**config.mk**
```make
export PLATFORM = asap7
export DESIGN_NAME = lut_layer_sched
export DESIGN_NICKNAME = d
export VERILOG_FILES = /design/src/rtl/lut_layer_sched.sv
export SDC_FILE = /design/constraint.sdc
export NUM_CORES = 2
export LEC_CHECK = 0
export ABC_CLOCK_PERIOD_IN_PS = 4930
export BUFFER_PORTS_ARGS = -buffer_cell BUFx2_ASAP7_75t_R
export CAP_MARGIN = 25
export CELL_PAD_IN_SITES_DETAIL_PLACEMENT = 2
export CELL_PAD_IN_SITES_GLOBAL_PLACEMENT = 2
export CORE_ASPECT_RATIO = 1.4
export CORE_MARGIN = 1.2
export CORE_UTILIZATION = 40
export CORNER = WC
export CTS_CLUSTER_SIZE = 16
export DETAILED_ROUTE_END_ITERATION = 7
export GPL_ROUTABILITY_DRIVEN = 0
export HOLD_SLACK_MARGIN = 3.0
export PLACE_DENSITY_LB_ADDON = 0.1
export RECOVER_POWER = 100
export SKIP_CTS_REPAIR_TIMING = 1
export SYNTH_ARGS = -nofsm -noshare
export SYNTH_HDL_FRONTEND = slang
export SYNTH_SLANG_ARGS = --single-unit
```
**constraint.sdc**
```tcl
# times in ps, capacitances in fF
create_clock -name clk -period 4930 [get_ports clk]
set_clock_uncertainty 20 [all_clocks]
set_input_delay 493 -clock clk [delete_from_list [all_inputs] [get_ports clk]]
set_output_delay 493 -clock clk [all_outputs]
set_load 5 [all_outputs]
```
**src/rtl/lut_layer_sched.sv**
```systemverilog
// One shared 6-input LUT evaluator time-multiplexed over NUM_NEURONS neurons.
// A vector is latched in IDLE, one neuron is evaluated per EVAL cycle, and the result is held in OUT.

module lut_layer_slot #(
    parameter int SW = 6
) (
    input  logic            clk,
    input  logic            rst,
    input  logic            we,
    input  logic [63:0]     tbl_in,
    input  logic [6*SW-1:0] sel_in,
    output logic [63:0]     tbl,
    output logic [6*SW-1:0] sel
);
    always_ff @(posedge clk or posedge rst) begin
        if (rst) begin
            tbl <= '0;
            sel <= '0;
        end else if (we) begin
            tbl <= tbl_in;
            sel <= sel_in;
        end
    end
endmodule

module lut_layer_sched #(
    parameter int NUM_NEURONS = 8,
    parameter int IN_WIDTH    = 64,
    localparam int AW = (NUM_NEURONS > 1) ? $clog2(NUM_NEURONS) : 1,
    localparam int SW = $clog2(IN_WIDTH)
) (
    input  logic                   clk,
    input  logic                   rst,
    input  logic                   cfg_we,
    input  logic [AW-1:0]          cfg_addr,
    input  logic [63:0]            cfg_table,
    input  logic [6*SW-1:0]        cfg_sel,
    output logic                   cfg_ready,
    input  logic                   s_valid,
    input  logic [IN_WIDTH-1:0]    s_data,
    output logic                   s_ready,
    output logic                   m_valid,
    output logic [NUM_NEURONS-1:0] m_data,
    input  logic                   m_ready,
    output logic                   busy
);
    typedef enum logic [1:0] {IDLE, EVAL, OUT} state_t;

    localparam logic [AW-1:0] LAST = AW'(NUM_NEURONS - 1);

    state_t                              state, state_nxt;
    logic [AW-1:0]                       n;
    logic [IN_WIDTH-1:0]                 vec;
    logic [NUM_NEURONS-1:0]              result;
    logic [NUM_NEURONS-1:0]              slot_we;
    logic [NUM_NEURONS-1:0][63:0]        tbls;
    logic [NUM_NEURONS-1:0][6*SW-1:0]    sels;
    logic [63:0]                         cur_tbl;
    logic [6*SW-1:0]                     cur_sel;
    logic [5:0]                          lut_addr;
    logic                                lut_bit;

    // Slot g only matches its own index, so addresses >= NUM_NEURONS write nothing.
    for (genvar g = 0; g < NUM_NEURONS; g++) begin : g_slot
        assign slot_we[g] = cfg_we && cfg_ready && (cfg_addr == AW'(g));
        lut_layer_slot #(.SW(SW)) u_slot (
            .clk    (clk),
            .rst    (rst),
            .we     (slot_we[g]),
            .tbl_in (cfg_table),
            .sel_in (cfg_sel),
            .tbl    (tbls[g]),
            .sel    (sels[g])
        );
    end

    always_comb begin
        cur_tbl = tbls[n];
        cur_sel = sels[n];
        lut_addr = '0;
        for (int k = 0; k < 6; k++)
            lut_addr[k] = vec[cur_sel[k*SW +: SW]];
        lut_bit = cur_tbl[lut_addr];
    end

    always_ff @(posedge clk or posedge rst) begin
        if (rst) state <= IDLE;
        else     state <= state_nxt;
    end

    always_comb begin
        state_nxt = state;
        case (state)
            IDLE:    if (s_valid)    state_nxt = EVAL;
            EVAL:    if (n == LAST)  state_nxt = OUT;
            OUT:     if (m_ready)    state_nxt = IDLE;
            default:                 state_nxt = IDLE;
        endcase
    end

    // Ready outputs are gated by rst so nothing is offered while reset is held.
    always_comb begin
        s_ready   = (state == IDLE) && !rst;
        cfg_ready = (state == IDLE) && !rst;
        busy      = (state != IDLE);
        m_valid   = (state == OUT);
        m_data    = result;
    end

    always_ff @(posedge clk or posedge rst) begin
        if (rst) begin
            vec    <= '0;
            n      <= '0;
            result <= '0;
        end else begin
            case (state)
                IDLE: if (s_valid) begin
                    vec    <= s_data;
                    n      <= '0;
                    result <= '0;
                end
                EVAL: begin
                    result[n] <= lut_bit;
                    n         <= (n == LAST) ? '0 : n + 1'b1;
                end
                default: ;
            endcase
        end
    end
endmodule

```
==> results_dict.tcl <==
set metrics [dict create \
    layout_worst_path_cycle_share_pct 36.18 \
    r2r_slack_ps 3385 \
    drc 0 \
    max_freq_mhz 560.7 \
    grt_pass1_vias 48453 \
    synthArstFlopShare_pct 100.0 \
    overflow 0 \
    cp-end-kind "asynchronous set/reset pin" \
    insertion_delay_ps 133 \
    cts.sink_count 877 \
    vias 52621 \
    routedWlPerCell_um 3.487 \
    tightest_slew_ps 857.7 \
    synthFlopType "DFFASRHQNx1" \
    layout.nets 5899 \
    ys_seq_area_share_pct 45.92 \
    syn_to_final_growth_pct 9.364 \
    grt_max_degree 81 \
    antenna_cells 0 \
    hold_viol 0 \
    maxCapViolCount 1 \
    setup_viol 0 \
    p_per_area_nw_per_um2 1294 \
    cts_tree "done" \
    num_io_pins 184 \
    ys_ff_latch 877 \
    hpwl_um 14000 \
    track_usage_pct 12.38 \
    yosys_warnings 1 \
    drive_above_1_share_pct 35.63 \
    netlist_area_um2 724.0 \
    initial_core_util_pct 40.37 \
    tns_ps 0 \
    die_area_um2 2023 \
    finalPower_mw 1.025 \
    routed_wl_um 21590 \
    status "complete, but fails checks" \
    slew_headroom_pct -168.0 \
    maxSlewViolCount 1745 \
    startpoint_type "primary input" \
    layout_commonest_cell "OA21x2" \
    arrival_ps 1912 \
    cts_buffers 60 \
    ctsLongestPathBuffers 3 \
    die_h_um 52.74 \
    worstSetupPathType "primary input to asynchronous set/reset pin" \
    rows 185 \
    netlist_instances 4914 \
    fillers 10845 \
    setup_slack_ps 3146 \
    violations "max-capacitance violations, max-slew violations" \
    fin_util_pct 44.15 \
    die_x_um 38.36 \
    fin_crit_ps 1784 \
    layout_common_cells "OA21x2, NAND2x1, DFFASRHQNx1, TIEHIx1, AO21x1" \
    ir_worst_vdd_mv 0.4947 \
    rsz0062_at_grt "no" \
    cts_root_buf "BUFx16f" \
    syn_avg_cell_area_um2 0.1473 \
    viasPerCell 8.498 \
    hold_path.class "flop to flop" \
    dr.pass1.iters 4 \
    postRouteAntennaNets 0 \
    htreeDepth 2 \
    pre_cts_ws_ps 3552 \
    path_clk_slew_ps 20 \
    cp.required_ps 5059 \
    path_max_fanout 80 \
    ys_types 45 \
    coreArea_um2 1794 \
    grt_pass1_wl_um 31180 \
    port_buffers 183 \
    leakage_nw 8005 \
    drtIter0Drc 1151 \
]
-- cell type report --
cell class,count,area [um^2],share of cell area (%)
flip-flops and latches,877,332.5,41.98
repair buffers,310,23.59,2.979
tie cells,877,38.36,4.844
clock buffers,64,26.32,3.324
multi-input cells,3519,353.9,44.69
well taps,463,13.50,1.705
inverters,82,3.718,0.4695
-- report_power, final --
| group | switching, mW | internal [mW] | total (mW) |
|---|---|---|---|
| sequential | 0.0557 | 0.258 | 0.316 |
| combinational | 0.268 | 0.282 | 0.554 |
| clock | 0.0581 | 0.0954 | 0.154 |
-- worst paths after layout --
kind / endpoint / depth (start not counted) / from
min in group asynchronous: g_slot[3].u_slot.tbl[61]$_DFFE_PP0P_ / 2 / rst
hold reg to reg: g_slot[5].u_slot.tbl[32]$_DFFE_PP0P_ / 2 / g_slot[5].u_slot.tbl[32]$_DFFE_PP0P_
setup reg to reg: m_data[5]$_DFFE_PP0P_ / 16 / n[1]$_DFFE_PP0P_
max in group clk: m_data[5]$_DFFE_PP0P_ / 16 / n[1]$_DFFE_PP0P_
hold / removal: g_slot[5].u_slot.tbl[32]$_DFFE_PP0P_ / 2 / g_slot[5].u_slot.tbl[32]$_DFFE_PP0P_
setup / recovery: g_slot[3].u_slot.tbl[52]$_DFFE_PP0P_ / 5 / rst
-- per-stage QoR --
stage / hold slack [ps] / instances / area, um^2
2_1_floorplan: 78.38 / 5790 / 762.4
3_3_place_gp: 80.61 / 6127 / 767.4
3_5_place_dp: 80.68 / 6127 / 767.4
4_1_cts: 81.78 / 6191 / 793.7
5_1_grt: 83.13 / 6192 / 791.8
6_report: 81.32 / 6192 / 791.8
-- logic make-up (layout without fill, tap and decap cells) --
logic type,after synthesis,after routing,share of synthesized area (%)
compound gates,1887,1887,28.86
buf+inv,517,456,5.191
flops,877,877,45.92
other cells,1,877,0.006041
simple gates,1632,1632,20.03
-- per-layer routing --
metal	part of all wire, %	routed length [um]	track usage [%]
M7	0	0	0
M6	0	0	0
M5	2.8	605	2.372
M4	6.8	1474	2.228
M3	53	11480	27.78
M2	37	8029	27.51
-- flip-flops by register name, indices dropped and copies added, names as in the netlist --
name	cells
state	2
n	3
m_data	8
vec	64
g_slot.u_slot.sel	288
g_slot.u_slot.tbl	512
-- synth_stat cells (47+ instances only) --
| cell | instances | area [um^2] |
|---|---|---|
| INVx1 | 81 | 3.543 |
| NAND2x1 | 954 | 83.46 |
| DFFASRHQNx1 | 877 | 332.5 |
| AO21x1 | 336 | 29.39 |
| AOI21x1 | 47 | 5.482 |
| OAI21x1 | 69 | 8.048 |
| AND3x1 | 195 | 17.06 |
| OR3x1 | 63 | 5.511 |
| BUFx2 | 401 | 29.23 |
| OA211x2 | 89 | 10.38 |
| OA222x2 | 144 | 25.19 |
| AND2x2 | 299 | 26.16 |
| OA21x2 | 1072 | 109.4 |
-- critical path: stages --
cell   delay, ps
BUFx2         31
INVx1        366
BUFx2        299
BUFx2        279
BUFx2        322
Power figures use the tool's default switching activity.
